This design was run with modified .lib files in place of the original ASAP7 PDK's. Gate delays, capacitances and power were changed (see the excerpt below), so these are not the results of the original ASAP7. The PDK's .lef, .gds and wire RC files are unchanged.

`src/rtl/conv_pkg.sv`:
```
// Shared types and defaults for the convolution layer sequencer.
package conv_pkg;

  // Sequencer states; M0 -> CN -> KRN repeats per kernel, DONE is a one-cycle exit.
  typedef enum logic [2:0] {
    IDLE = 3'd0,
    M0   = 3'd1,
    CN   = 3'd2,
    KRN  = 3'd3,
    DONE = 3'd4
  } seq_state_t;

  localparam int WDT_CYCLES_DEFAULT = 1024;
  localparam int CNT_WIDTH_DEFAULT  = 8;
  localparam int K_PARAMS_DEFAULT   = 16;

  // Bits needed to count 0..n-1, never less than one.
  function automatic int cnt_bits(input int n);
    return (n > 1) ? $clog2(n) : 1;
  endfunction

endpackage

```
`src/rtl/conv_seq_ctrl_if.sv`:
```
// Bundle between the layer controller (master) and the sequencer (slave).
//
// Signalling: there is no valid/ready pair. i_start is a level sampled on the
// clock edge and is honoured only when the sequencer is idle (o_busy=0);
// i_stall=1 means "downstream not ready" and freezes the sequencer for that
// cycle, forcing every phase enable low. A phase enable high at an edge means
// the address generator consumed that phase step on that edge.
interface conv_seq_ctrl_if
  import conv_pkg::*;
#(
  parameter int K_PARAMS  = K_PARAMS_DEFAULT,
  parameter int CNT_WIDTH = CNT_WIDTH_DEFAULT
);
  logic                 i_start;
  logic                 i_abort;
  logic                 i_stall;
  logic [CNT_WIDTH-1:0] i_n_channels;
  logic [CNT_WIDTH-1:0] i_n_kernels;
  logic                 i_end_kernel;
  logic [K_PARAMS-1:0]  i_w;
  logic                 o_enb_M0;
  logic                 o_enb_CN;
  logic                 o_enb_K;
  logic [CNT_WIDTH-1:0] o_kernel_idx;
  logic                 o_busy;
  logic                 o_done;
  logic                 o_err;
  logic [K_PARAMS-1:0]  o_w;

  modport master (
    output i_start, i_abort, i_stall, i_n_channels, i_n_kernels, i_end_kernel, i_w,
    input  o_enb_M0, o_enb_CN, o_enb_K, o_kernel_idx, o_busy, o_done, o_err, o_w
  );

  modport slave (
    input  i_start, i_abort, i_stall, i_n_channels, i_n_kernels, i_end_kernel, i_w,
    output o_enb_M0, o_enb_CN, o_enb_K, o_kernel_idx, o_busy, o_done, o_err, o_w
  );
endinterface

```
`src/rtl/conv_wdt.sv`:
```
// Per-kernel watchdog: counts K-phase enables and flags the last allowed one.
module conv_wdt
  import conv_pkg::*;
#(
  parameter int WDT_CYCLES = WDT_CYCLES_DEFAULT
) (
  input  logic clk,
  input  logic rst,
  input  logic clr,
  input  logic inc,
  output logic limit
);
  localparam int W = cnt_bits(WDT_CYCLES);
  localparam logic [W-1:0] ONE_W   = W'(1);
  localparam logic [W-1:0] LAST_W  = W'(WDT_CYCLES - 1);

  logic [W-1:0] cnt_d, cnt_q;

  // Clear wins over increment so a new kernel always starts from zero.
  always_comb begin
    cnt_d = cnt_q;
    if (clr) begin
      cnt_d = '0;
    end else if (inc) begin
      cnt_d = cnt_q + ONE_W;
    end
  end

  // Counter register.
  always_ff @(posedge clk) begin
    if (rst) begin
      cnt_q <= '0;
    end else begin
      cnt_q <= cnt_d;
    end
  end

  // High while the current enable would be the WDT_CYCLES-th of this kernel.
  assign limit = (cnt_q == LAST_W);

endmodule

```
`src/rtl/conv_seq_ctrl.sv`:
```
// Layer sequencer: walks M0 -> CN -> K for each kernel, counts kernels,
// reports done or a sticky watchdog error.
module conv_seq_ctrl
  import conv_pkg::*;
#(
  parameter int K_PARAMS   = K_PARAMS_DEFAULT,
  parameter int CNT_WIDTH  = CNT_WIDTH_DEFAULT,
  parameter int WDT_CYCLES = WDT_CYCLES_DEFAULT
) (
  input  logic             clk,
  input  logic             rst,
  conv_seq_ctrl_if.slave   bus,
  output seq_state_t       o_dbg_state
);
  localparam logic [CNT_WIDTH-1:0] CNT_ONE = CNT_WIDTH'(1);

  seq_state_t           state_d, state_q;
  logic [CNT_WIDTH-1:0] n_ch_d, n_ch_q;
  logic [CNT_WIDTH-1:0] n_k_d, n_k_q;
  logic [CNT_WIDTH-1:0] ch_cnt_d, ch_cnt_q;
  logic [CNT_WIDTH-1:0] idx_d, idx_q;
  logic                 err_d, err_q;
  logic                 active;
  logic                 wdt_clr, wdt_inc, wdt_limit;
  logic [K_PARAMS-1:0]  w_pass;

  // A stalled cycle is a frozen cycle: no enable, no progress.
  assign active = !bus.i_stall;

  // Enables decode only the registered state and the stall, never the end flag.
  assign bus.o_enb_M0     = (state_q == M0)  && active;
  assign bus.o_enb_CN     = (state_q == CN)  && active;
  assign bus.o_enb_K      = (state_q == KRN) && active;
  assign bus.o_busy       = (state_q != IDLE);
  assign bus.o_done       = (state_q == DONE);
  assign bus.o_err        = err_q;
  assign bus.o_kernel_idx = idx_q;
  assign o_dbg_state      = state_q;

  // Kernel-geometry word goes straight through to the address generator.
  assign w_pass  = bus.i_w;
  assign bus.o_w = w_pass;

  // Next-state and counter update; abort overrides everything except reset.
  always_comb begin
    state_d  = state_q;
    n_ch_d   = n_ch_q;
    n_k_d    = n_k_q;
    ch_cnt_d = ch_cnt_q;
    idx_d    = idx_q;
    err_d    = err_q;
    wdt_clr  = 1'b0;
    wdt_inc  = 1'b0;
    if (bus.i_abort) begin
      state_d  = IDLE;
      ch_cnt_d = '0;
      idx_d    = '0;
      wdt_clr  = 1'b1;
    end else begin
      case (state_q)
        IDLE: begin
          if (bus.i_start) begin
            n_ch_d   = bus.i_n_channels;
            n_k_d    = bus.i_n_kernels;
            err_d    = 1'b0;
            idx_d    = '0;
            ch_cnt_d = '0;
            wdt_clr  = 1'b1;
            state_d  = (bus.i_n_kernels == '0) ? DONE : M0;
          end
        end
        M0: begin
          if (active) begin
            state_d = (n_ch_q == '0) ? KRN : CN;
          end
        end
        CN: begin
          if (active) begin
            if (ch_cnt_q == n_ch_q - CNT_ONE) begin
              ch_cnt_d = '0;
              state_d  = KRN;
            end else begin
              ch_cnt_d = ch_cnt_q + CNT_ONE;
            end
          end
        end
        KRN: begin
          if (active) begin
            if (bus.i_end_kernel) begin
              // End flag beats a simultaneous watchdog limit.
              wdt_clr = 1'b1;
              if (idx_q == n_k_q - CNT_ONE) begin
                state_d = DONE;
              end else begin
                idx_d   = idx_q + CNT_ONE;
                state_d = M0;
              end
            end else if (wdt_limit) begin
              wdt_clr = 1'b1;
              err_d   = 1'b1;
              state_d = IDLE;
            end else begin
              wdt_inc = 1'b1;
            end
          end
        end
        DONE: begin
          // Not stall-gated so the done pulse is always exactly one cycle.
          state_d = IDLE;
        end
        default: begin
          state_d = IDLE;
        end
      endcase
    end
  end

  // State and counter registers.
  always_ff @(posedge clk) begin
    if (rst) begin
      state_q  <= IDLE;
      n_ch_q   <= '0;
      n_k_q    <= '0;
      ch_cnt_q <= '0;
      idx_q    <= '0;
      err_q    <= 1'b0;
    end else begin
      state_q  <= state_d;
      n_ch_q   <= n_ch_d;
      n_k_q    <= n_k_d;
      ch_cnt_q <= ch_cnt_d;
      idx_q    <= idx_d;
      err_q    <= err_d;
    end
  end

  conv_wdt #(
    .WDT_CYCLES(WDT_CYCLES)
  ) u_wdt (
    .clk   (clk),
    .rst   (rst),
    .clr   (wdt_clr),
    .inc   (wdt_inc),
    .limit (wdt_limit)
  );

endmodule

```
`src/flat_wrapper.sv`:
```
// flat-port wrapper written by rule: the top's interface ports become plain ports
module conv_seq_ctrl_flat import conv_pkg::*;
#(
  parameter int K_PARAMS   = K_PARAMS_DEFAULT,
  parameter int CNT_WIDTH  = CNT_WIDTH_DEFAULT,
  parameter int WDT_CYCLES = WDT_CYCLES_DEFAULT
)
  (clk, rst, o_dbg_state, bus_i_start, bus_i_abort, bus_i_stall, bus_i_n_channels, bus_i_n_kernels, bus_i_end_kernel, bus_i_w, bus_o_enb_M0, bus_o_enb_CN, bus_o_enb_K, bus_o_kernel_idx, bus_o_busy, bus_o_done, bus_o_err, bus_o_w);
  conv_seq_ctrl_if #(.K_PARAMS(K_PARAMS), .CNT_WIDTH(CNT_WIDTH)) bus_i ();
  input  logic clk;
  input  logic rst;
  output seq_state_t o_dbg_state;
  input wire logic [$bits(bus_i.i_start)-1:0] bus_i_start;
  input wire logic [$bits(bus_i.i_abort)-1:0] bus_i_abort;
  input wire logic [$bits(bus_i.i_stall)-1:0] bus_i_stall;
  input wire logic [$bits(bus_i.i_n_channels)-1:0] bus_i_n_channels;
  input wire logic [$bits(bus_i.i_n_kernels)-1:0] bus_i_n_kernels;
  input wire logic [$bits(bus_i.i_end_kernel)-1:0] bus_i_end_kernel;
  input wire logic [$bits(bus_i.i_w)-1:0] bus_i_w;
  output wire logic [$bits(bus_i.o_enb_M0)-1:0] bus_o_enb_M0;
  output wire logic [$bits(bus_i.o_enb_CN)-1:0] bus_o_enb_CN;
  output wire logic [$bits(bus_i.o_enb_K)-1:0] bus_o_enb_K;
  output wire logic [$bits(bus_i.o_kernel_idx)-1:0] bus_o_kernel_idx;
  output wire logic [$bits(bus_i.o_busy)-1:0] bus_o_busy;
  output wire logic [$bits(bus_i.o_done)-1:0] bus_o_done;
  output wire logic [$bits(bus_i.o_err)-1:0] bus_o_err;
  output wire logic [$bits(bus_i.o_w)-1:0] bus_o_w;
  assign bus_i.i_start = bus_i_start;
  assign bus_i.i_abort = bus_i_abort;
  assign bus_i.i_stall = bus_i_stall;
  assign bus_i.i_n_channels = bus_i_n_channels;
  assign bus_i.i_n_kernels = bus_i_n_kernels;
  assign bus_i.i_end_kernel = bus_i_end_kernel;
  assign bus_i.i_w = bus_i_w;
  assign bus_o_enb_M0 = bus_i.o_enb_M0;
  assign bus_o_enb_CN = bus_i.o_enb_CN;
  assign bus_o_enb_K = bus_i.o_enb_K;
  assign bus_o_kernel_idx = bus_i.o_kernel_idx;
  assign bus_o_busy = bus_i.o_busy;
  assign bus_o_done = bus_i.o_done;
  assign bus_o_err = bus_i.o_err;
  assign bus_o_w = bus_i.o_w;
  conv_seq_ctrl #(.K_PARAMS(K_PARAMS), .CNT_WIDTH(CNT_WIDTH), .WDT_CYCLES(WDT_CYCLES)) u_core (.clk(clk), .rst(rst), .bus(bus_i), .o_dbg_state(o_dbg_state));
endmodule
```
`config.mk`:
```
export PLATFORM = asap7
export DESIGN_NAME = conv_seq_ctrl_flat
export DESIGN_NICKNAME = d
export VERILOG_FILES = /design/src/rtl/conv_pkg.sv /design/src/rtl/conv_seq_ctrl_if.sv /design/src/rtl/conv_wdt.sv /design/src/rtl/conv_seq_ctrl.sv /design/src/flat_wrapper.sv
export SDC_FILE = /design/constraint.sdc
export NUM_CORES = 1
export LEC_CHECK = 0
export BUFFER_PORTS_ARGS = -buffer_cell BUFx2_ASAP7_75t_R
export CELL_PAD_IN_SITES_DETAIL_PLACEMENT = 0
export CELL_PAD_IN_SITES_GLOBAL_PLACEMENT = 1
export CORE_MARGIN = 1.5
export CORE_UTILIZATION = 39
export CORNER = TC
export DETAILED_ROUTE_END_ITERATION = 16
export PLACE_DENSITY_LB_ADDON = 0.1
export SKIP_LAST_GASP = 1
export SLEW_MARGIN = 20
export SYNTH_ARGS = -nofsm -noshare
export SYNTH_HDL_FRONTEND = slang
export SYNTH_SLANG_ARGS = --single-unit
export TC_NLDM_LIB_FILES = /design/modified/asap7sc7p5t_AO_RVT_TT_nldm_211120.lib /design/modified/asap7sc7p5t_INVBUF_RVT_TT_nldm_220122.lib /design/modified/asap7sc7p5t_OA_RVT_TT_nldm_211120.lib /design/modified/asap7sc7p5t_SIMPLE_RVT_TT_nldm_211120.lib /design/modified/asap7sc7p5t_SEQ_RVT_TT_nldm_220123.lib
```
`constraint.sdc`:
```
# times in ps, capacitances in fF
create_clock -name clk -period 420 [get_ports clk]
set_input_delay 84 -clock clk [delete_from_list [all_inputs] [get_ports clk]]
set_output_delay 84 -clock clk [all_outputs]
set_load 3 [all_outputs]
```
`asap7_excerpts/config.mk`:
```
# Excerpt of asap7/config.mk
# The design's config.mk overrides what is set with ?=.
export DONT_USE_CELLS          = *x1p*_ASAP7* *xp*_ASAP7*
export DONT_USE_CELLS          += SDF* ICG*
export IO_PLACER_H             ?= M4
export IO_PLACER_V             ?= M5
export PLACE_DENSITY ?= 0.60
export MIN_ROUTING_LAYER       ?= M2
export MIN_CLK_ROUTING_LAYER   ?= M4
export MAX_ROUTING_LAYER       ?= M7
```
`asap7_excerpts/tech.lef`:
```
# Excerpt of asap7/lef/asap7_tech_1x_201209.lef
LAYER M2
  TYPE ROUTING ;
  DIRECTION HORIZONTAL ;
  WIDTH 0.018 ;
  PITCH 0.045 0.036 ;
END M2
LAYER M3
  TYPE ROUTING ;
  DIRECTION VERTICAL ;
  PITCH 0.036 ;
  WIDTH 0.018 ;
END M3
LAYER M4
  TYPE ROUTING ;
  DIRECTION HORIZONTAL ;
  PITCH 0.048 ;
  WIDTH 0.024 ;
END M4
LAYER M5
  TYPE ROUTING ;
  DIRECTION VERTICAL ;
  PITCH 0.048 ;
  WIDTH 0.024 ;
END M5
LAYER M6
  TYPE ROUTING ;
  DIRECTION HORIZONTAL ;
  PITCH 0.064 ;
  WIDTH 0.032 ;
END M6
LAYER M7
  TYPE ROUTING ;
  DIRECTION VERTICAL ;
  PITCH 0.064 ;
  WIDTH 0.032 ;
  TYPE ROUTING ;
  DIRECTION VERTICAL ;
END M7
# Excerpt of asap7/lef/asap7sc7p5t_28_R_1x_220121a.lef
SITE asap7sc7p5t
  CLASS CORE ;
  SIZE 0.054 BY 0.270 ;
END asap7sc7p5t
```
`asap7_excerpts/setRC.tcl`:
```
# Excerpt of asap7/setRC.tcl
# Resistance in kohm and capacitance in fF, per um of wire. Final timing uses extracted values instead.
set_layer_rc -layer M2 -resistance 4.62311E-02 -capacitance 1.84542E-01
set_layer_rc -layer M3 -resistance 3.63251E-02 -capacitance 1.53955E-01
set_layer_rc -layer M4 -resistance 2.03083E-02 -capacitance 1.89434E-01
set_layer_rc -layer M5 -resistance 1.93005E-02 -capacitance 1.71593E-01
set_layer_rc -layer M6 -resistance 1.18619E-02 -capacitance 1.76146E-01
set_layer_rc -layer M7 -resistance 1.25311E-02 -capacitance 1.47030E-01
set_wire_rc -signal -resistance 3.23151E-02 -capacitance 1.73323E-01
set_wire_rc -clock -resistance 5.13971E-02 -capacitance 1.44549E-01
```
`asap7_excerpts/modified/cells.lib`:
```
/* Modified .lib (not the original ASAP7 values) */
/* An excerpt, not the whole library; the values are the modified ones that the flow read. Cells:
   for some kinds of gate, the type with the most total area after synthesis of run 1. Some cells of
   the worst setup path after synthesis of run 1 are included. Delay tables are given for some arcs
   of that path, cut to the rows and columns near its slews and loads. Of an arc's conditions, only
   those that set its delay on the path are kept. Further tables are examples, with their first few
   index points only. Units and nominal conditions, the same in each file, are given once. Other
   cells, attributes and tables are omitted. */
/* /design/modified/asap7sc7p5t_AO_RVT_TT_nldm_211120.lib (modified) */
library (asap7sc7p5t_AO_RVT_TT_nldm_211120) {
  delay_model : table_lookup;
  capacitive_load_unit (1,ff);
  leakage_power_unit : "1pW";
  time_unit : "1ps";
  voltage_unit : "1V";
  nom_voltage : 0.7;
  lu_table_template (delay_template_7x7_x1) {
    variable_1 : input_net_transition;
    variable_2 : total_output_net_capacitance;
  }
  cell (AO21x1_ASAP7_75t_R) {
    area : 0.08748;
    leakage_power () {
      value : 94.6397;
    }
    pin (Y) {
      direction : output;
      function : "(A1 * A2) + (B)";
      max_capacitance : 46.08;
      timing () {
        related_pin : "A2";
        timing_sense : positive_unate;
        timing_type : combinational;
        cell_fall (delay_template_7x7_x1) {
          index_1 ("5, 10, 20");
          index_2 ("1.44, 2.88");
          values ( \
            "26.0798, 32.3035", \
            "27.7758, 33.8757", \
            "31.357, 37.5658" \
          );
        }
      }
    }
    pin (A1) {
      direction : input;
      capacitance : 0.594947;
    }
    pin (A2) {
      direction : input;
      capacitance : 0.609921;
    }
    pin (B) {
      direction : input;
      capacitance : 0.610689;
    }
  }
}
/* /design/modified/asap7sc7p5t_INVBUF_RVT_TT_nldm_220122.lib (modified) */
library (asap7sc7p5t_INVBUF_RVT_TT_nldm_211120) {
  lu_table_template (delay_template_7x7_x1) {
    variable_1 : input_net_transition;
    variable_2 : total_output_net_capacitance;
  }
  power_lut_template (power_template_7x7_x1) {
    variable_1 : input_transition_time;
    variable_2 : total_output_net_capacitance;
  }
  cell (BUFx2_ASAP7_75t_R) {
    area : 0.0729;
    leakage_power () {
      value : 92.7697;
    }
    pin (Y) {
      direction : output;
      function : "A";
      max_capacitance : 92.16;
      internal_power () {
        related_pin : "A";
        rise_power (power_template_7x7_x1) {
          index_1 ("5, 10, 20");
          index_2 ("1.44, 2.88");
          values ( \
            "0.107752, 0.112904", \
            "0.105492, 0.110217", \
            "0.100788, 0.103804" \
          );
        }
      }
    }
    pin (A) {
      direction : input;
      capacitance : 0.55565;
    }
  }
  cell (BUFx6f_ASAP7_75t_R) {
    area : 0.1458;
    pin (Y) {
      direction : output;
      function : "A";
      max_capacitance : 184.32;
      timing () {
        related_pin : "A";
        timing_sense : positive_unate;
        timing_type : combinational;
        cell_fall (delay_template_7x7_x1) {
          index_1 ("10, 20, 40");
          index_2 ("2.88, 5.76, 11.52, 23.04");
          values ( \
            "26.5287, 29.9043, 35.5554, 45.6377", \
            "31.8906, 35.2184, 40.87, 50.9283", \
            "40.9106, 44.4034, 50.2515, 60.3922" \
          );
        }
      }
    }
    pin (A) {
      direction : input;
      capacitance : 1.25098;
    }
  }
  cell (INVx1_ASAP7_75t_R) {
    area : 0.04374;
    leakage_power () {
      value : 28.6489;
    }
    pin (Y) {
      direction : output;
      function : "!A";
      max_capacitance : 46.08;
      timing () {
        related_pin : "A";
        timing_sense : negative_unate;
        timing_type : combinational;
        cell_rise (delay_template_7x7_x1) {
          index_1 ("5, 10, 20");
          index_2 ("0.72, 1.44, 2.88");
          values ( \
            "12.571, 17.9111, 28.3474", \
            "15.8328, 21.1409, 31.5095", \
            "21.0996, 27.7889, 38.5196" \
          );
        }
      }
    }
    pin (A) {
      direction : input;
      capacitance : 0.725316;
    }
  }
}
/* /design/modified/asap7sc7p5t_OA_RVT_TT_nldm_211120.lib (modified) */
library (asap7sc7p5t_OA_RVT_TT_nldm_211120) {
  lu_table_template (delay_template_7x7_x1) {
    variable_1 : input_net_transition;
    variable_2 : total_output_net_capacitance;
  }
  power_lut_template (power_template_7x7_x1) {
    variable_1 : input_transition_time;
    variable_2 : total_output_net_capacitance;
  }
  cell (OA211x2_ASAP7_75t_R) {
    area : 0.11664;
    leakage_power () {
      value : 104.574;
    }
    pin (Y) {
      direction : output;
      function : "(A1 * B * C) + (A2 * B * C)";
      max_capacitance : 92.16;
      timing () {
        related_pin : "B";
        timing_sense : positive_unate;
        timing_type : combinational;
        when : "(A1 * !A2 * C)";
        cell_rise (delay_template_7x7_x1) {
          index_1 ("10, 20");
          index_2 ("1.44, 2.88, 5.76");
          values ( \
            "28.4412, 32.6246, 39.6162", \
            "30.8569, 35.0383, 42.0231" \
          );
        }
      }
      internal_power () {
        related_pin : "C";
        when : "(!A1 * A2 * B)";
        rise_power (power_template_7x7_x1) {
          index_1 ("5, 10, 20");
          index_2 ("1.44, 2.88, 5.76");
          values ( \
            "0.133189, 0.137564, 0.143154", \
            "0.131794, 0.136268, 0.142241", \
            "0.130801, 0.134931, 0.140545" \
          );
        }
      }
    }
    pin (A1) {
      direction : input;
      capacitance : 0.444164;
    }
    pin (A2) {
      direction : input;
      capacitance : 0.470386;
    }
    pin (B) {
      direction : input;
      capacitance : 0.358369;
    }
    pin (C) {
      direction : input;
      capacitance : 0.368053;
    }
  }
}
/* /design/modified/asap7sc7p5t_SIMPLE_RVT_TT_nldm_211120.lib (modified) */
library (asap7sc7p5t_SIMPLE_RVT_TT_nldm_211120) {
  lu_table_template (delay_template_7x7_x1) {
    variable_1 : input_net_transition;
    variable_2 : total_output_net_capacitance;
  }
  cell (AND3x1_ASAP7_75t_R) {
    area : 0.08748;
    leakage_power () {
      value : 49.3724;
    }
    pin (Y) {
      direction : output;
      function : "(A * B * C)";
      max_capacitance : 46.08;
      timing () {
        related_pin : "A";
        timing_sense : positive_unate;
        timing_type : combinational;
        cell_rise (delay_template_7x7_x1) {
          index_1 ("5, 10");
          index_2 ("0.72, 1.44");
          values ( \
            "23.4364, 27.4836", \
            "24.8229, 28.9207" \
          );
        }
      }
    }
    pin (A) {
      direction : input;
      capacitance : 0.690013;
    }
    pin (B) {
      direction : input;
      capacitance : 0.647028;
    }
    pin (C) {
      direction : input;
      capacitance : 0.646179;
    }
  }
  cell (NAND2x1_ASAP7_75t_R) {
    area : 0.08748;
    leakage_power () {
      value : 36.4942;
    }
    pin (Y) {
      direction : output;
      function : "(!A) + (!B)";
      max_capacitance : 46.08;
      timing () {
        related_pin : "A";
        timing_sense : negative_unate;
        timing_type : combinational;
        cell_rise (delay_template_7x7_x1) {
          index_1 ("5, 10, 20");
          index_2 ("0.72, 1.44");
          values ( \
            "10.2733, 13.2079", \
            "11.9716, 15.0025", \
            "15.5932, 18.567" \
          );
        }
      }
    }
    pin (A) {
      direction : input;
      capacitance : 1.13871;
    }
    pin (B) {
      direction : input;
      capacitance : 1.13888;
    }
  }
  cell (NOR2x1_ASAP7_75t_R) {
    area : 0.08748;
    leakage_power () {
      value : 46.7758;
    }
    pin (Y) {
      direction : output;
      function : "(!A * !B)";
      max_capacitance : 46.08;
      timing () {
        related_pin : "A";
        timing_sense : negative_unate;
        timing_type : combinational;
        cell_rise (delay_template_7x7_x1) {
          index_1 ("5, 10");
          index_2 ("0.72, 1.44, 2.88");
          values ( \
            "15.3836, 20.0341, 29.1955", \
            "17.8759, 22.563, 31.7721" \
          );
        }
      }
    }
    pin (A) {
      direction : input;
      capacitance : 0.991346;
    }
    pin (B) {
      direction : input;
      capacitance : 1.00701;
    }
  }
  cell (OR2x2_ASAP7_75t_R) {
    area : 0.08748;
    pin (Y) {
      direction : output;
      function : "(A) + (B)";
      max_capacitance : 92.16;
      timing () {
        related_pin : "A";
        timing_sense : positive_unate;
        timing_type : combinational;
        cell_fall (delay_template_7x7_x1) {
          index_1 ("10, 20, 40");
          index_2 ("1.44, 2.88");
          values ( \
            "27.6265, 31.4608", \
            "30.5417, 34.3784", \
            "35.7469, 39.616" \
          );
        }
      }
    }
    pin (A) {
      direction : input;
      capacitance : 0.557389;
    }
    pin (B) {
      direction : input;
      capacitance : 0.57284;
    }
  }
  cell (OR3x1_ASAP7_75t_R) {
    area : 0.08748;
    leakage_power () {
      value : 57.2962;
    }
    pin (Y) {
      direction : output;
      function : "(A) + (B) + (C)";
      max_capacitance : 46.08;
    }
    pin (A) {
      direction : input;
      capacitance : 0.65066;
    }
    pin (B) {
      direction : input;
      capacitance : 0.608368;
    }
    pin (C) {
      direction : input;
      capacitance : 0.608683;
    }
  }
  cell (XOR2x2_ASAP7_75t_R) {
    area : 0.16038;
    leakage_power () {
      value : 184.257;
    }
    pin (Y) {
      direction : output;
      function : "(A * !B) + (!A * B)";
      max_capacitance : 92.16;
      timing () {
        related_pin : "B";
        timing_sense : negative_unate;
        timing_type : combinational;
        when : "A";
        cell_rise (delay_template_7x7_x1) {
          index_1 ("20, 40");
          index_2 ("1.44, 2.88, 5.76");
          values ( \
            "58.4961, 64.3707, 74.46", \
            "67.6043, 73.581, 83.6637" \
          );
        }
      }
    }
    pin (A) {
      direction : input;
      capacitance : 1.2063;
    }
    pin (B) {
      direction : input;
      capacitance : 1.27336;
    }
  }
}
/* /design/modified/asap7sc7p5t_SEQ_RVT_TT_nldm_220123.lib (modified) */
library (asap7sc7p5t_SEQ_RVT_TT_nldm_220123) {
  lu_table_template (delay_template_7x7) {
    variable_1 : input_net_transition;
    variable_2 : total_output_net_capacitance;
  }
  power_lut_template (passive_power_template_7x1) {
    variable_1 : input_transition_time;
  }
  cell (DFFHQNx1_ASAP7_75t_R) {
    area : 0.2916;
    leakage_power () {
      value : 163.113;
    }
    pin (QN) {
      direction : output;
      function : "IQN";
      max_capacitance : 46.08;
      timing () {
        related_pin : "CLK";
        timing_sense : non_unate;
        timing_type : rising_edge;
        cell_fall (delay_template_7x7) {
          index_1 ("5, 10");
          index_2 ("0.72, 1.44, 2.88");
          values ( \
            "65.8249, 73.4122, 85.4701", \
            "68.3462, 75.9314, 87.9905" \
          );
        }
      }
    }
    pin (CLK) {
      direction : input;
      capacitance : 0.450999;
      internal_power () {
        when : "(!D * !QN)";
        fall_power (passive_power_template_7x1) {
          index_1 ("5, 10, 20");
          values ( \
            "0.350041, 0.347947, 0.344349" \
          );
        }
      }
    }
    pin (D) {
      direction : input;
      capacitance : 0.530881;
    }
    ff (IQN,IQNN) {
      clocked_on : "CLK";
      next_state : "!D";
    }
  }
}
```
The following results are with the modified .lib, not the original.
### Yosys cells after proc, flatten, opt, wreduce, memory -nomap -nowiden

Index checks and enable logic that the tools add are counted.

| word-level totals | value |
|---|---|
| bits in registers | 46 |
| input bits | 38 |
| logic and storage cells | 82 |

| operators by class | value |
|---|---|
| bitwise logic cells | 1 |
| equal/unequal tests | 17 |
| $add $sub $neg | 5 |
| reduce and logical (&&, ||, !) cells | 17 |
| mux-type cells | 35 |

Operators by type and width:

| kind | count |
|---|---|
| two-way mux 8 bit | 6 |
| one-hot mux 8 bit (2 select lines) | 2 |
| two-way mux 3 bit | 9 |
| inequality test 2 bit, second input constant | 9 |
| adder 8 x 1 -> 8 bit, second input constant | 2 |
| equality test 8 bit | 2 |
| zero test 8 bit | 2 |
| subtractor 8 x 1 -> 8 bit, second input constant | 2 |
| two-way mux 1 bit | 15 |
| one-hot mux 3 bit (4 select lines) | 1 |
| AND reduction 6 bit | 2 |
| adder 10 x 1 -> 10 bit, second input constant | 1 |
| equality test 10 bit, second input constant | 1 |
| equality test 3 x 2 -> 1 bit, second input constant | 2 |
| AND reduction 3 bit | 2 |
| AND reduction 5 bit | 1 |
| one-hot mux 1 bit (2 select lines) | 2 |
| nonzero test 2 bit | 2 |
| OR reduction 2 bit | 2 |
| equality test 3 x 1 -> 1 bit, second input constant | 1 |
| equality test 3 bit, second input constant | 1 |
| logical AND 1 bit | 3 |
| zero test 3 bit | 1 |
| inequality test 3 bit, second input constant | 1 |
| other kinds (3) | 3 |

### Logic depth before layout (Yosys ltp)

Gate-level depths: netlist of run 1.

| depth | value |
|---|---|
| depth in word-level cells | 7 |
| mapped depth | 9 |
| depth with buffers taken out | 6 |

### Hierarchy

From an unflattened synthesis of run 1, not the netlist that was laid out.

| second synthesis, totals | value |
|---|---|
| cells, all modules | 342 |
| area, all modules | 42.151 um^2 |

By module, submodules not included:

| module | times used | area an instance (um^2) | cells each |
|---|---|---|---|
| conv_seq_ctrl | 1 | 35.648 | 296 |
| conv_wdt | 1 | 6.503 | 46 |

### Least setup slack after synthesis of run 1

OpenSTA, ideal clock, no wires.

| timing path | value |
|---|---|
| kind | register to register |
| start point | reg u_core.state_q[1], in the netlist u_core.o_dbg_state[1] |
| end point | reg u_core.ch_cnt_q[7] |
| required time | 395.9 ps |
| data arrival time | 397.2 ps |
| path buffers | 2 |
| stages on the path, launching flop included | 9 |
| setup slack | -1.3 ps |
| setup time | 24.1 ps |
| cells stage by stage | DFFHQNx1 > BUFx6f > OR2x2 > AO21x1 > OR5x1 > OR4x1 > XOR2x2 > OA211x2 > BUFx6f |

| on the way | value |
|---|---|
| cells in the longest elaborated chain, start to end | 3 |
| elaborated cells between the ends (all ways) | 7 |
| those cells by class | eq/ne: 3; mux: 1; reduce/logical: 3 |

RTL lines:

| item | RTL line | RTL |
|---|---|---|
| start: declaration | conv_seq_ctrl.sv:17 | `seq_state_t state_d, state_q;` |
| start signal: assignment | conv_seq_ctrl.sv:128 | `state_q <= state_d;` |
| equality test 3 x 2 -> 1 bit or zero test 3 bit (tied branches) | conv_seq_ctrl.sv:60 | `case (state_q)` |
| inequality test 2 bit (no line) or nonzero test 2 bit (tied branches) | - |  |
| AND reduction 3 bit (no line) | - |  |
| end signal: assignment | conv_seq_ctrl.sv:131 | `ch_cnt_q <= ch_cnt_d;` |
| end: declaration | conv_seq_ctrl.sv:20 | `logic [CNT_WIDTH-1:0] ch_cnt_d, ch_cnt_q;` |

Several ways; a longest one is shown, not always the timed one.
A chain may end at the register's enable or synchronous reset.

### Worst setup path after layout of run 1

| timing path | value |
|---|---|
| start point | reg u_core.state_q[1], in the netlist u_core.o_dbg_state[1] |
| end point | out bus_o_enb_M0 |

| on the way | value |
|---|---|
| cells in the longest elaborated chain, start to end | 2 |

RTL lines:

| item | RTL line | RTL |
|---|---|---|
| equality test 3 x 1 -> 1 bit | conv_seq_ctrl.sv:31 | `assign bus.o_enb_M0 = (state_q == M0) && active;` |
| logical AND 1 bit | conv_seq_ctrl.sv:31 |  |
| end: declaration | flat_wrapper.sv:20 | `output wire logic [$bits(bus_i.o_enb_M0)-1:0] bus_o_enb_M0;` |

Every way passes these cells.

### Cells and area after synthesis of run 1, for the excerpt's cell types

Cells by type:

| cell type | count | total area (um^2) |
|---|---|---|
| DFFHQNx1 | 46 | 13.414 |
| OA211x2 | 35 | 4.082 |
| BUFx2 | 55 | 4.010 |
| NAND2x1 | 29 | 2.537 |
| XOR2x2 | 14 | 2.245 |
| OR3x1 | 25 | 2.187 |
| INVx1 | 26 | 1.137 |
| AND3x1 | 11 | 0.962 |
| NOR2x1 | 11 | 0.962 |
| OR2x2 | 8 | 0.700 |
| AO21x1 | 7 | 0.612 |
| BUFx6f | 4 | 0.583 |
| other types (23) | 102 | 12.510 |
| all cells | 373 | 45.942 |

### Worst setup path after synthesis of run 1, arc by arc

OpenSTA, ideal clock, no wires.

| start of the path | value |
|---|---|
| kind | register to register |
| launch clock arrival | 0.0 ps |

Arcs:

| cell type | pins | edges | slew at the input (ps) | fanout | load capacitance (fF) | arc delay (ps) | output arrival (ps) |
|---|---|---|---|---|---|---|---|
| DFFHQNx1 | CLK to QN | rise to fall | 0.0 | 1 | 1.25 | 68.9 | 68.9 |
| BUFx6f | A to Y | fall to fall | 33.8 | 9 | 7.12 | 42.9 | 111.8 |
| OR2x2 | A to Y | fall to fall | 20.3 | 1 | 0.61 | 28.4 | 140.2 |
| AO21x1 | A2 to Y | fall to fall | 9.5 | 3 | 1.72 | 28.8 | 169.0 |
| OR5x1 | E to Y | fall to fall | 19.4 | 4 | 3.36 | 69.5 | 238.6 |
| OR4x1 | D to Y | fall to fall | 39.4 | 1 | 1.26 | 51.4 | 290.0 |
| XOR2x2 | B to Y | fall to rise | 21.2 | 1 | 0.36 | 54.6 | 344.6 |
| OA211x2 | B to Y | rise to rise | 13.6 | 1 | 1.25 | 28.8 | 373.4 |
| BUFx6f | A to Y | rise to rise | 14.3 | 1 | 0.53 | 23.8 | 397.2 |

| end of the path | value |
|---|---|
| data arrival time | 397.2 ps |
| required time | 395.9 ps |
| setup slack | -1.3 ps |

The following results are with the modified .lib, not the original.
==> reports/qor_table.md, run 1 <==
| Result | This run | Unit |
|---|---|---|
| Die Span X | 13.9 | um |
| Sum Neg Setup Slack | -214 | ps |
| Largest area contributor in the netlist | DFFHQNx1 | - |
| Starting density of the core | 40.4 | % |
| Remaining global-route overflow | 0 | - |
| Worst Hold Path EP | u_core.n_ch_q[2]$_SDFFE_PP0P_ | - |
| Slack of the worst reg-to-reg path | -9 | ps |
| Data arrival time of the critical path | 372 | ps |
| Highest fanout seen on the critical path | 3 | - |
| Post-Synthesis Mean Instance Area | 0.123 | sq um |
| Failing checks | negative setup slack | - |
| Final #Nets | 441 | - |
| Final core utilization | 46.4 | % |
| Required time of the worst setup path | 336 | ps |
| Worst-case setup slack after placement | 4.06 | ps |
| Number of top-level design ports | 71 | - |
| Setup skew after layout | 6.97 | ps |
| Number of register bits inferred by synthesis | 46 | - |
| Post-synth design cell area | 45.9 | sq um |
| Cells on Worst Hold Path | 2 | - |
| Synthesis Warnings | 1 | - |
| Outcome | complete, but fails checks | - |
| Post-layout minimum cycle time | 456 | ps |
| Total power per unit cell area | 4270 | nW/um^2 |
| Port-buffer cells | 38 | - |
| Maximum achievable frequency | 2.19 | GHz |
| Synthesized Nets | 411 | - |
| Transition at the pin with the smallest max-transition slack | 171 | ps |
| Final setup fails | 22 | - |
| PnR worst setup slack | -35.8 | ps |
| Most repeated cell in the gate-level netlist after synthesis | BUFx2 | - |
| TritonCTS sink count | 46 | - |
| H-Tree Depth | 2 | - |
| Area inside the core boundary | 114 | sq um |
| Clock-pin transition on the worst setup and hold timing paths | 43 | ps |
| RSZ-0062 raised after global routing | true | - |
| Worst slew margin relative to its limit | 46.6 | % |
| Nature of the critical path endpoint | primary output | - |
| Max Transition Viols Final | 0 | - |
| Leakage | 34.3 | nW |
| Number of buffers added by the clock tree synthesis step | 5 | - |
| Global-route wire length before repair | 1500 | um |
| Worst voltage drop across the vdd grid | 1.99 | mV |
| Cells after Synth | 373 | - |
| Hold Violations, Final | 0 | - |
| Post-DRT Antenna Nets | 0 | - |
| Beginning of the worst register-to-register path | u_core.o_dbg_state[0]$_SDFFE_PP0P_ | - |
| Most instantiated flip-flop cell in the synthesis netlist | DFFHQNx1 | - |
| Number of antenna diodes | 0 | - |
| Commonest cells in the synthesized netlist | 55 x BUFx2, 46 x DFFHQNx1, 35 x OA211x2 | - |
| Aggregate routed wire length | 972 | um |
| Global-route usage over all layers | 5.92 | % |
| Area grow syn2layout | 14.9 | % |
| Setup Crit Path Kind | flop to primary output | - |
| Row Count | 39 | - |
| Post-route DRC | 0 | - |
| Buffer levels on the longest clock path | 2 | - |
| Routed via count | 3300 | - |
| Largest net degree at the start of global routing | 27 | - |
| Start point of the worst hold path | bus_i_n_channels[2] | - |
| Fraction of layout instances using a drive strength above 1 | 50.2 | % |
| DRC marker count from the first detailed-route iteration | 67 | - |
| Average detailed-routed wire length per instance | 2.02 | um |
| Part of the cycle the worst path needs | 109 | % |
| Cts-stage hold buffer count | 0 | - |
| Most area-consuming cells after synthesis | DFFHQNx1 29%, OA211x2 8.9%, BUFx2 8.7%, NAND2x1 5.5%, XOR2x2 4.9% | - |
| Post-detailed-route via-to-cell ratio | 6.85 | - |
| Launching instance or port of the critical path | u_core.o_dbg_state[1]$_SDFFE_PP0P_ | - |
| Clk Tree Root Cell | BUFx4 | - |
| Number of detailed-route iterations in the first pass | 6 | - |
| Die outline height | 13.9 | um |
| Crit path launch type | flop | - |
| Kind of path behind the tightest hold check | primary input to flop | - |
| Routability cong. | 0.522 | - |
| Vias in the first global route | 3008 | - |
| Reg2reg path depth | 8 | - |
| Hpwl dp | 703 | um |
| Post-synth cell types | 35 | - |
| RR Endpoint | u_core.n_ch_q[7]$_SDFFE_PP0P_ | - |
| Share of synthesized area occupied by flip-flops and latches | 29.2 | % |
| Max Cap Viol | 0 | - |
| CTS tree | built | - |
| Clock latency of the later-clocked register in the worst-skew pair | 93 | ps |
| Async set-reset flop share out of synthesis | 0 | % |
| Die area | 192 | sq um |
| Share of the synthesized area in the top cell type | 29.2 | % |
registers in the layout (all words and copies together), names as in the netlist:
signal / count
u_core.bus.o_kernel_idx: 8
u_core.u_wdt.cnt_q: 10
u_core.n_ch_q: 8
u_core.ch_cnt_q: 8
u_core.bus.o_err: 1
u_core.n_k_q: 8
u_core.o_dbg_state: 3
power breakdown:
group,total (mW),switching [mW],internal (mW)
Combinational,0.0651,0.0342,0.0309
Clock,0.0727,0.0478,0.0249
Sequential,0.0876,0.00599,0.0816
Total,0.225,0.0880,0.137
routing by layer:
metal	wire, um	share of wire (%)	GRT usage [%]	vias up
M1	-	-	-	1321
M2	425	44	14.1	1783
M3	445	46	11.0	148
M4	67	6.9	1.99	46
M5	34	3.5	1.88	2
M6	0	0	0.0319	0
M7	0	0	0	-
cells by family after synthesis:
logic type	share of synthesized area, %
AND/OR/NAND/NOR	26.6
buffers and inverters	14.4
AO/OA/AOI/OAI	20.0
flip-flops	29.2
XOR/XNOR	9.81
layout by cell type, fill, tap and decap left out, types with 9 or more instances in the layout:
cell type / instances
AND2x2: 9
AND3x1: 10
BUFx2: 33
BUFx3: 45
BUFx6f: 9
DFFHQNx1: 40
INVx1: 26
NAND2x1: 28
NOR2x1: 10
OA211x2: 35
OR3x1: 24
OR4x1: 12
XNOR2x2: 13
XOR2x2: 14
stage by stage:
stage                     hold slack [ps]  power [mW]  instance area [sq um]  std cells
after floorplan                      94.4       0.147                   45.9        373
after global placement               97.0       0.150                   48.3        452
after detailed placement             96.9       0.150                   48.3        452
after CTS                            14.4       0.224                   50.8        471
after global routing                 10.1       0.234                   52.8        482
final                                16.5       0.225                   52.8        482
cell type report:
class | instances | area (sq um)
tap | 78 | 2.27
timing repair buffer | 89 | 8.02
clock buffer | 6 | 0.831
multi-input combinational | 231 | 26.6
fill | 615 | 60.9
clock inverter | 2 | 0.190
inverter | 30 | 1.41
sequential | 46 | 13.5
critical path, stage by stage (launching register included):
cell      delay (ps)
DFFHQNx1         103
INVx2             31
BUFx3             41
OR4x1             46
INVx1             22
BUFx3             36
worst max path at each step:
stage / to / slack (ps) / cells after the start
2_1_floorplan: u_core.u_wdt.cnt_q[5]$_SDFFE_PP0P_ / 5 / 7
3_3_place_gp: u_core.bus.o_kernel_idx[3]$_SDFFE_PP0P_ / 8 / 6
3_5_place_dp: u_core.u_wdt.cnt_q[5]$_SDFFE_PP0P_ / 4 / 6
4_1_cts: bus_o_enb_M0 / -39 / 5
5_1_grt: bus_o_enb_M0 / -52 / 5
6_report: bus_o_enb_M0 / -36 / 5
timing repair:
action | 4_1_cts | 5_1_grt
gates resized for setup | 15 | 23
pin swaps | 3 | 6
setup buffers | 11 | 9
gates cloned | 0 | 2
setup endpoints to repair | 9 | 31
Note: power is estimated with default switching activity, not from simulation.
==> run 2, diff against run 1 <==
--- a/config.mk
+++ b/config.mk
@@ -9,8 +9,9 @@
 export CELL_PAD_IN_SITES_DETAIL_PLACEMENT = 0
 export CELL_PAD_IN_SITES_GLOBAL_PLACEMENT = 1
 export CORE_MARGIN = 1.5
-export CORE_UTILIZATION = 39
+export CORE_UTILIZATION = 45
 export CORNER = TC
+export CTS_BUF_LIST = BUFx8_ASAP7_75t_R
 export DETAILED_ROUTE_END_ITERATION = 16
 export PLACE_DENSITY_LB_ADDON = 0.1
 export SKIP_LAST_GASP = 1
==> constraint.sdc (replaced) <==
# times in ps, capacitances in fF
create_clock -name clk -period 490 [get_ports clk]
set_input_delay 98 -clock clk [delete_from_list [all_inputs] [get_ports clk]]
set_output_delay 98 -clock clk [all_outputs]
set_load 10 [all_outputs]
The following results are with the modified .lib, not the original.
==> run 2 against run 1 <==
Net effect:
- the run now ends clean
- sequential power decreased by 13%
- critical endpoint unchanged
- flip-flop and latch count stayed put
- worst setup slack improved by 51 ps
- register-to-register slack better by 74 ps
- non-clock buffer count decreased by 44
- utilization grew 2.2 points
- sequential share of layout area grew 2.8 points
- global-route usage up 0.32 points
- first-iteration DRC count up 58%
- cell area fell by 10%
==> reports/qor_table.md, run 2 (synthesis results as in run 1) <==
| Result | This run | Unit | Change |
|---|---|---|---|
| Outcome | complete, no violations | - |  |
| Routability cong. | 0.532 | - | +1.9% |
| Final setup fails | 0 | - | -100% |
| Aggregate routed wire length | 865 | um | -11% |
| Clk Tree Root Cell | BUFx8 | - |  |
| Row Count | 36 | - | -7.7% |
| DRC marker count from the first detailed-route iteration | 106 | - | +58% |
| Die Span X | 13.1 | um | -5.4% |
| Starting density of the core | 47.1 | % | +6.7 points |
| Largest register by flop count | u_core.u_wdt.cnt_q | - |  |
| Global-route usage over all layers | 6.24 | % | +0.32 points |
| DR WL M3 | 381 | um | -14% |
| Post-route DRC | 0 | - | unchanged |
| Post-DRT Antenna Nets | 0 | - | unchanged |
| Fraction of layout instances using a drive strength above 1 | 41.1 | % | -9.1 points |
| Max Transition Viols Final | 0 | - | unchanged |
| Post-detailed-route via-to-cell ratio | 7.12 | - | +4.0% |
| Number of flip-flops in the largest register | 10 | - | unchanged |
| Clock-pin transition on the worst setup and hold timing paths | 28 | ps | -15 ps |
| Crit path launch type | flop | - |  |
| TritonCTS sink count | 46 | - | unchanged |
| Setup Crit Path Kind | flop to primary output | - |  |
| Routed via count | 3075 | - | -6.8% |
| Port-buffer cells | 38 | - | unchanged |
| Number of top-level design ports | 71 | - | unchanged |
| M4 routed wirelength | 67 | um | unchanged |
| Die outline height | 13.1 | um | -5.4% |
| Sum Neg Setup Slack | 0 | ps | +214 ps |
| Data arrival time of the critical path | 376 | ps | +5 ps |
| Top library cells by usage in the layout, fill and taps aside | 44 x DFFHQNx1, 38 x BUFx2, 35 x OA211x2 | - |  |
| Highest fanout seen on the critical path | 9 | - | +6 |
| Average detailed-routed wire length per instance | 2.00 | um | -0.71% |
| Total power per unit cell area | 4020 | nW/um^2 | -6.0% |
| Clock latency of the later-clocked register in the worst-skew pair | 77 | ps | -16 ps |
| Worst-case setup slack after placement | 40.6 | ps | +36.6 ps |
| Setup Fix Bufs, Post-CTS | 0 | - | -11 |
| Remaining global-route overflow | 0 | - | unchanged |
| Buffer levels on the longest clock path | 2 | - | unchanged |
| Part of the cycle the worst path needs | 96.8 | % |  |
| Setup skew after layout | 4.29 | ps | -2.68 ps |
| Vias in the first global route | 2835 | - | -5.8% |
| Kind of path behind the tightest hold check | primary input to flop | - |  |
| Number of antenna diodes | 0 | - | unchanged |
| Total routed wire length on the M2 layer | 387 | um | -8.9% |
| Number of detailed-route iterations in the first pass | 2 | - | -4 |
| Area inside the core boundary | 97.6 | sq um | -14% |
| Number of buffers added by the clock tree synthesis step | 5 | - | unchanged |
| Final #Nets | 397 | - | -10% |
| Hold Violations, Final | 0 | - | unchanged |
| RSZ-0062 raised after global routing | false | - |  |
| Leakage | 27.1 | nW | -21% |
| Most frequent standard cell in the layout excluding fill and tap cells | DFFHQNx1 | - |  |
| Nature of the critical path endpoint | primary output | - |  |
| Required time of the worst setup path | 392 | ps | +56 ps |
| Post-layout minimum cycle time | 474 | ps |  |
| Die area | 172 | sq um | -11% |
| Worst slew margin relative to its limit | 50.3 | % | +3.7 points |
| Hpwl dp | 655 | um | -6.8% |
| Largest net degree at the start of global routing | 34 | - | +26% |
| Worst voltage drop across the vdd grid | 1.53 | mV | -23% |
| Global-route wire length before repair | 1380 | um | -7.7% |
| Area grow syn2layout | 3.24 | % |  |
| Maximum achievable frequency | 2.11 | GHz |  |
| PnR worst setup slack | 15.6 | ps | +51.4 ps |
| CTS tree | built | - |  |
| Transition at the pin with the smallest max-transition slack | 159 | ps | -11.8 ps |
| H-Tree Depth | 2 | - | unchanged |
| Max Cap Viol | 0 | - | unchanged |
run 2: cell count changes in the layout (fill, tap and decap cells not counted), sizes merged:
cell	change
BUF	-45
INV	+1
run 2: critical path, stage by stage (launching register included):
cell and delay (ps):
DFFHQNx2 122, INVx2 41, OR4x1 52, INVx1 21
BUFx2 61
run 2: per-layer routing:
layer  vias up  part of all wire, %  track usage [%]
M1        1234                    -                -
M2        1652                   45             15.4
M3         143                   44             11.3
M4          40                  7.7             2.12
M5           6                  3.2             1.75
M6           0                    0           0.0740
M7           -                    0                0
run 2: stage by stage:
step / area, sq um / instances / hold slack, ps / utilization (%) / total power [mW]
2_1_floorplan: 45.9 / 373 / 94.4 / - / 0.134
3_3_place_gp: 46.2 / 424 / 97.3 / 47.4 / 0.128
3_5_place_dp: 46.2 / 424 / 97.4 / 47.4 / 0.128
4_1_cts: 47.4 / 432 / 50.0 / 48.6 / 0.192
5_1_grt: 47.4 / 432 / 46.9 / 48.6 / 0.199
6_report: 47.4 / 432 / 50.5 / 48.6 / 0.190
run 2: cell type report:
type | count | area (sq um)
Clock inverter | 3 | 0.262
Fill cell | 523 | 50.2
Tap cell | 72 | 2.10
Inverter | 30 | 1.39
Clock buffer | 5 | 0.875
Sequential cell | 46 | 13.4
Multi-Input combinational cell | 231 | 25.9
Timing Repair Buffer | 45 | 3.44
run 2: power breakdown:
group	internal [mW]	total, mW	leakage, nW	switching [mW]
Sequential	0.0700	0.0762	7.29	0.00620
Clock	0.0234	0.0649	0.984	0.0416
Combinational	0.0224	0.0493	18.8	0.0269
Total	0.116	0.190	27.1	0.0746
run 2: timing repair:
action / in CTS / in global routing
hold buffers: 0 / 0
hold endpoints to repair: 0 / 0
gates resized for setup: 1 / 2
endpoints found under the setup margin: 1 / 3
run 2: path summary, 6_finish.rpt:
| path | start | end | slack, ps | depth (start not counted) |
|---|---|---|---|---|
| max | u_core.o_dbg_state[2]$_SDFFE_PP0P_ | bus_o_enb_M0 | 16 | 4 |
| min reg2reg | u_core.u_wdt.cnt_q[9]$_SDFFE_PP0P_ | u_core.u_wdt.cnt_q[9]$_SDFFE_PP0P_ | 97 | 2 |
| min | bus_i_n_channels[6] | u_core.n_ch_q[6]$_SDFFE_PP0P_ | 51 | 2 |
| max reg2reg | u_core.n_k_q[1]$_SDFFE_PP0P_ | u_core.bus.o_kernel_idx[3]$_SDFFE_PP0P_ | 66 | 6 |
==> run 3, diff against run 2 <==
--- a/config.mk
+++ b/config.mk
@@ -5,6 +5,7 @@
 export SDC_FILE = /design/constraint.sdc
 export NUM_CORES = 1
 export LEC_CHECK = 0
+export ABC_AREA = 1
 export BUFFER_PORTS_ARGS = -buffer_cell BUFx2_ASAP7_75t_R
 export CELL_PAD_IN_SITES_DETAIL_PLACEMENT = 0
 export CELL_PAD_IN_SITES_GLOBAL_PLACEMENT = 1
The following results are with the modified .lib, not the original.
==> run 3 against run 2 <==
Net effect:
- clock skew is 0.52 ps lower
- non-clock buffer count grew 1
- utilization increased by 0.57 points
- global-route usage fell by 0.15 points
- worst setup slack improved by 4.2 ps
- final cell count rose by 20%
- critical path depth up 1
- largest power group unchanged
- largest cell class unchanged
==> reports/qor_table.md, run 3 <==
| Result | This run | Unit | Change |
|---|---|---|---|
| Outcome | complete, no violations | - |  |
| Global-route wire length before repair | 1440 | um | +4.3% |
| Cells after Synth | 436 | - | +17% |
| Maximum achievable frequency | 2.13 | GHz | +0.90% |
| Most instantiated flip-flop cell in the synthesis netlist | DFFHQNx1 | - |  |
| Largest register by flop count | u_core.u_wdt.cnt_q | - |  |
| Sum Neg Setup Slack | 0 | ps | unchanged |
| Uppermost layer routed | M5 | - |  |
| Port-buffer cells | 38 | - | unchanged |
| Number of fill cells in the layout | 608 | - | +16% |
| Routed via count | 3294 | - | +7.1% |
| Crit path launch type | flop | - |  |
| Number of register bits inferred by synthesis | 46 | - | unchanged |
| Global-route usage over all layers | 6.09 | % | -0.15 points |
| Post-route DRC | 0 | - | unchanged |
| Part of the cycle the worst path needs | 96.0 | % | -0.86 points |
| CTS tree | built | - |  |
| Number of buffers added by the clock tree synthesis step | 5 | - | unchanged |
| Aggregate routed wire length | 888 | um | +2.7% |
| Total power per unit cell area | 3940 | nW/um^2 | -2.0% |
| Buffer levels on the longest clock path | 2 | - | unchanged |
| Max Transition Viols Final | 0 | - | unchanged |
| Die area | 184 | sq um | +7.0% |
| Number of antenna diodes | 0 | - | unchanged |
| Clock-pin transition on the worst setup and hold timing paths | 26 | ps | -3 ps |
| Data arrival time of the critical path | 372 | ps | -4 ps |
| DRC marker count from the first detailed-route iteration | 43 | - | -59% |
| Total power consumption of the routed design | 209 | uW | +9.7% |
| Leakage | 29.6 | nW | +9.2% |
| Clk Tree Root Cell | BUFx8 | - |  |
| Share of synthesized area occupied by flip-flops and latches | 26.7 | % | -2.5 points |
| Hold Violations, Final | 0 | - | unchanged |
| Worst slew margin relative to its limit | 47.8 | % | -2.5 points |
| Largest area contributor in the netlist | DFFHQNx1 | - |  |
| Post-detailed-route via-to-cell ratio | 6.35 | - | -11% |
| Final #Nets | 481 | - | +21% |
| H-Tree Depth | 2 | - | unchanged |
| Setup Crit Path Kind | flop to primary output | - |  |
| Die Span X | 13.6 | um | +3.5% |
| Remaining global-route overflow | 0 | - | unchanged |
| Post-DRT Antenna Nets | 0 | - | unchanged |
| Top library cells by usage in the layout, fill and taps aside | 61 x NAND2x1, 52 x INVx1, 46 x DFFHQNx1 | - |  |
| Kind of path behind the tightest hold check | primary input to flop | - |  |
| Largest net degree at the start of global routing | 34 | - | unchanged |
| Async set-reset flop share out of synthesis | 0 | % | unchanged |
| Most frequent standard cell in the layout excluding fill and tap cells | NAND2x1 | - |  |
| Post-Synthesis Mean Instance Area | 0.115 | sq um | -6.6% |
| Number of top-level design ports | 71 | - | unchanged |
| DR WL M3 | 409 | um | +7.3% |
| Most area-consuming cells after synthesis | DFFHQNx1 27%, NAND2x1 11%, OAI21x1 7.4%, BUFx2 5.4%, AOI21x1 4.9% | - |  |
| Synthesized Nets | 474 | - | +15% |
| Transition at the pin with the smallest max-transition slack | 167 | ps | +8.00 ps |
| Synthesis Warnings | 1 | - | unchanged |
| Post-layout minimum cycle time | 470 | ps | -4.23 ps |
| Vias in the first global route | 3073 | - | +8.4% |
| Average detailed-routed wire length per instance | 1.71 | um | -15% |
| Routability cong. | 0.531 | - | -0.28% |
| Final setup fails | 0 | - | unchanged |
| Required time of the worst setup path | 392 | ps | about the same |
| Total routed wire length on the M2 layer | 380 | um | -1.8% |
| Most repeated cell in the gate-level netlist after synthesis | NAND2x1 | - |  |
| M4 routed wirelength | 61 | um | -9.0% |
| Setup skew after layout | 3.77 | ps | -0.519 ps |
| TritonCTS sink count | 46 | - | unchanged |
| Fraction of layout instances using a drive strength above 1 | 33.2 | % | -7.9 points |
| Max Cap Viol | 0 | - | unchanged |
| Highest fanout seen on the critical path | 4 | - | -5 |
| Post-place instance area | 52.0 | sq um | +12% |
| Nature of the critical path endpoint | primary output | - |  |
| Share of the synthesized area in the top cell type | 26.7 | % | -2.5 points |
| Area inside the core boundary | 108 | sq um | +11% |
| Final standard cell area without fillers | 53.1 | sq um | +12% |
| Min Hold Slack | 52.1 | ps | +1.57 ps |
| Number of detailed-route iterations in the first pass | 4 | - | +2 |
| RSZ-0062 raised after global routing | false | - |  |
| Die outline height | 13.6 | um | +3.5% |
| Number of flip-flops in the largest register | 10 | - | unchanged |
| Post-synth design cell area | 50.2 | sq um | +9.2% |
| Row Count | 38 | - | +5.6% |
| Area grow syn2layout | 5.84 | % |  |
| Worst voltage drop across the vdd grid | 1.30 | mV | -15% |
| Clock latency of the later-clocked register in the worst-skew pair | 76 | ps | about the same |
| Commonest cells in the synthesized netlist | 61 x NAND2x1, 52 x INVx1, 46 x DFFHQNx1 | - |  |
| Starting density of the core | 46.4 | % | -0.62 points |
| Post-synth cell types | 35 | - | unchanged |
| Hpwl dp | 708 | um | +8.0% |
run 3: final timing paths:
| check | start | to | slack (ps) | cells after the start |
|---|---|---|---|---|
| setup / recovery | u_core.o_dbg_state[0]$_SDFFE_PP0P_ | bus_o_enb_M0 | 20 | 5 |
| hold / removal | bus_i_n_channels[3] | u_core.n_ch_q[3]$_SDFFE_PP0P_ | 52 | 2 |
| setup reg to reg | u_core.o_dbg_state[1]$_SDFFE_PP0P_ | u_core.u_wdt.cnt_q[1]$_SDFFE_PP0P_ | 46 | 9 |
| hold reg to reg | u_core.u_wdt.cnt_q[1]$_SDFFE_PP0P_ | u_core.u_wdt.cnt_q[1]$_SDFFE_PP0P_ | 86 | 1 |
run 3: timing repair:
| action | 4_1_cts | 5_1_grt |
|---|---|---|
| gates resized for setup | 0 | 1 |
| hold buffers | 0 | 0 |
| setup buffers | 0 | 0 |
| setup endpoints to repair | 0 | 1 |
run 3: per-stage QoR:
stage | worst slack (ps) | cells | utilization (%)
after floorplan | 25.1 | 436 | -
after global placement | 46.2 | 512 | 48.1
after detailed placement | 43.7 | 512 | 48.1
after CTS | 7.60 | 519 | 49.1
after global routing | 7.71 | 519 | 49.1
final | 19.8 | 519 | 49.1
run 3: per-layer routing:
metal / track usage, % / up-vias
M7: 0 / -
M6: 0 / 0
M5: 2.07 / 0
M4: 2.16 / 41
M3: 11.4 / 120
M2: 14.1 / 1740
M1: - / 1393
run 3: cell type report:
type,instances,area (sq um),area share [%]
clock buffer,6,1.05,1.98
multi-input combinational,282,29.9,56.3
sequential,46,13.4,25.3
inverter,62,2.97,5.60
timing repair buffer,46,3.48,6.56
tap,76,2.22,4.17
clock inverter,1,0.0729,0.137
run 3: critical path: stages (launching register included):
cell and delay, ps:
DFFHQNx1 104, INVx3 33, BUFx3 42, AND3x1 40, AND2x2 30, BUFx3 46
run 3: cells by family after synthesis:
kind of cell	after synthesis	synth area share, %
AO/OA/AOI/OAI	97	21.7
XOR/XNOR	13	4.16
buffers and inverters	108	13.7
flip-flops	46	26.7
AND/OR/NAND/NOR	172	33.7
run 3: where the power goes:
part / total (mW) / switching [mW] / internal, mW
clock network: 0.0636 / 0.0374 / 0.0262
logic: 0.0685 / 0.0471 / 0.0214
registers: 0.0768 / 0.00626 / 0.0705
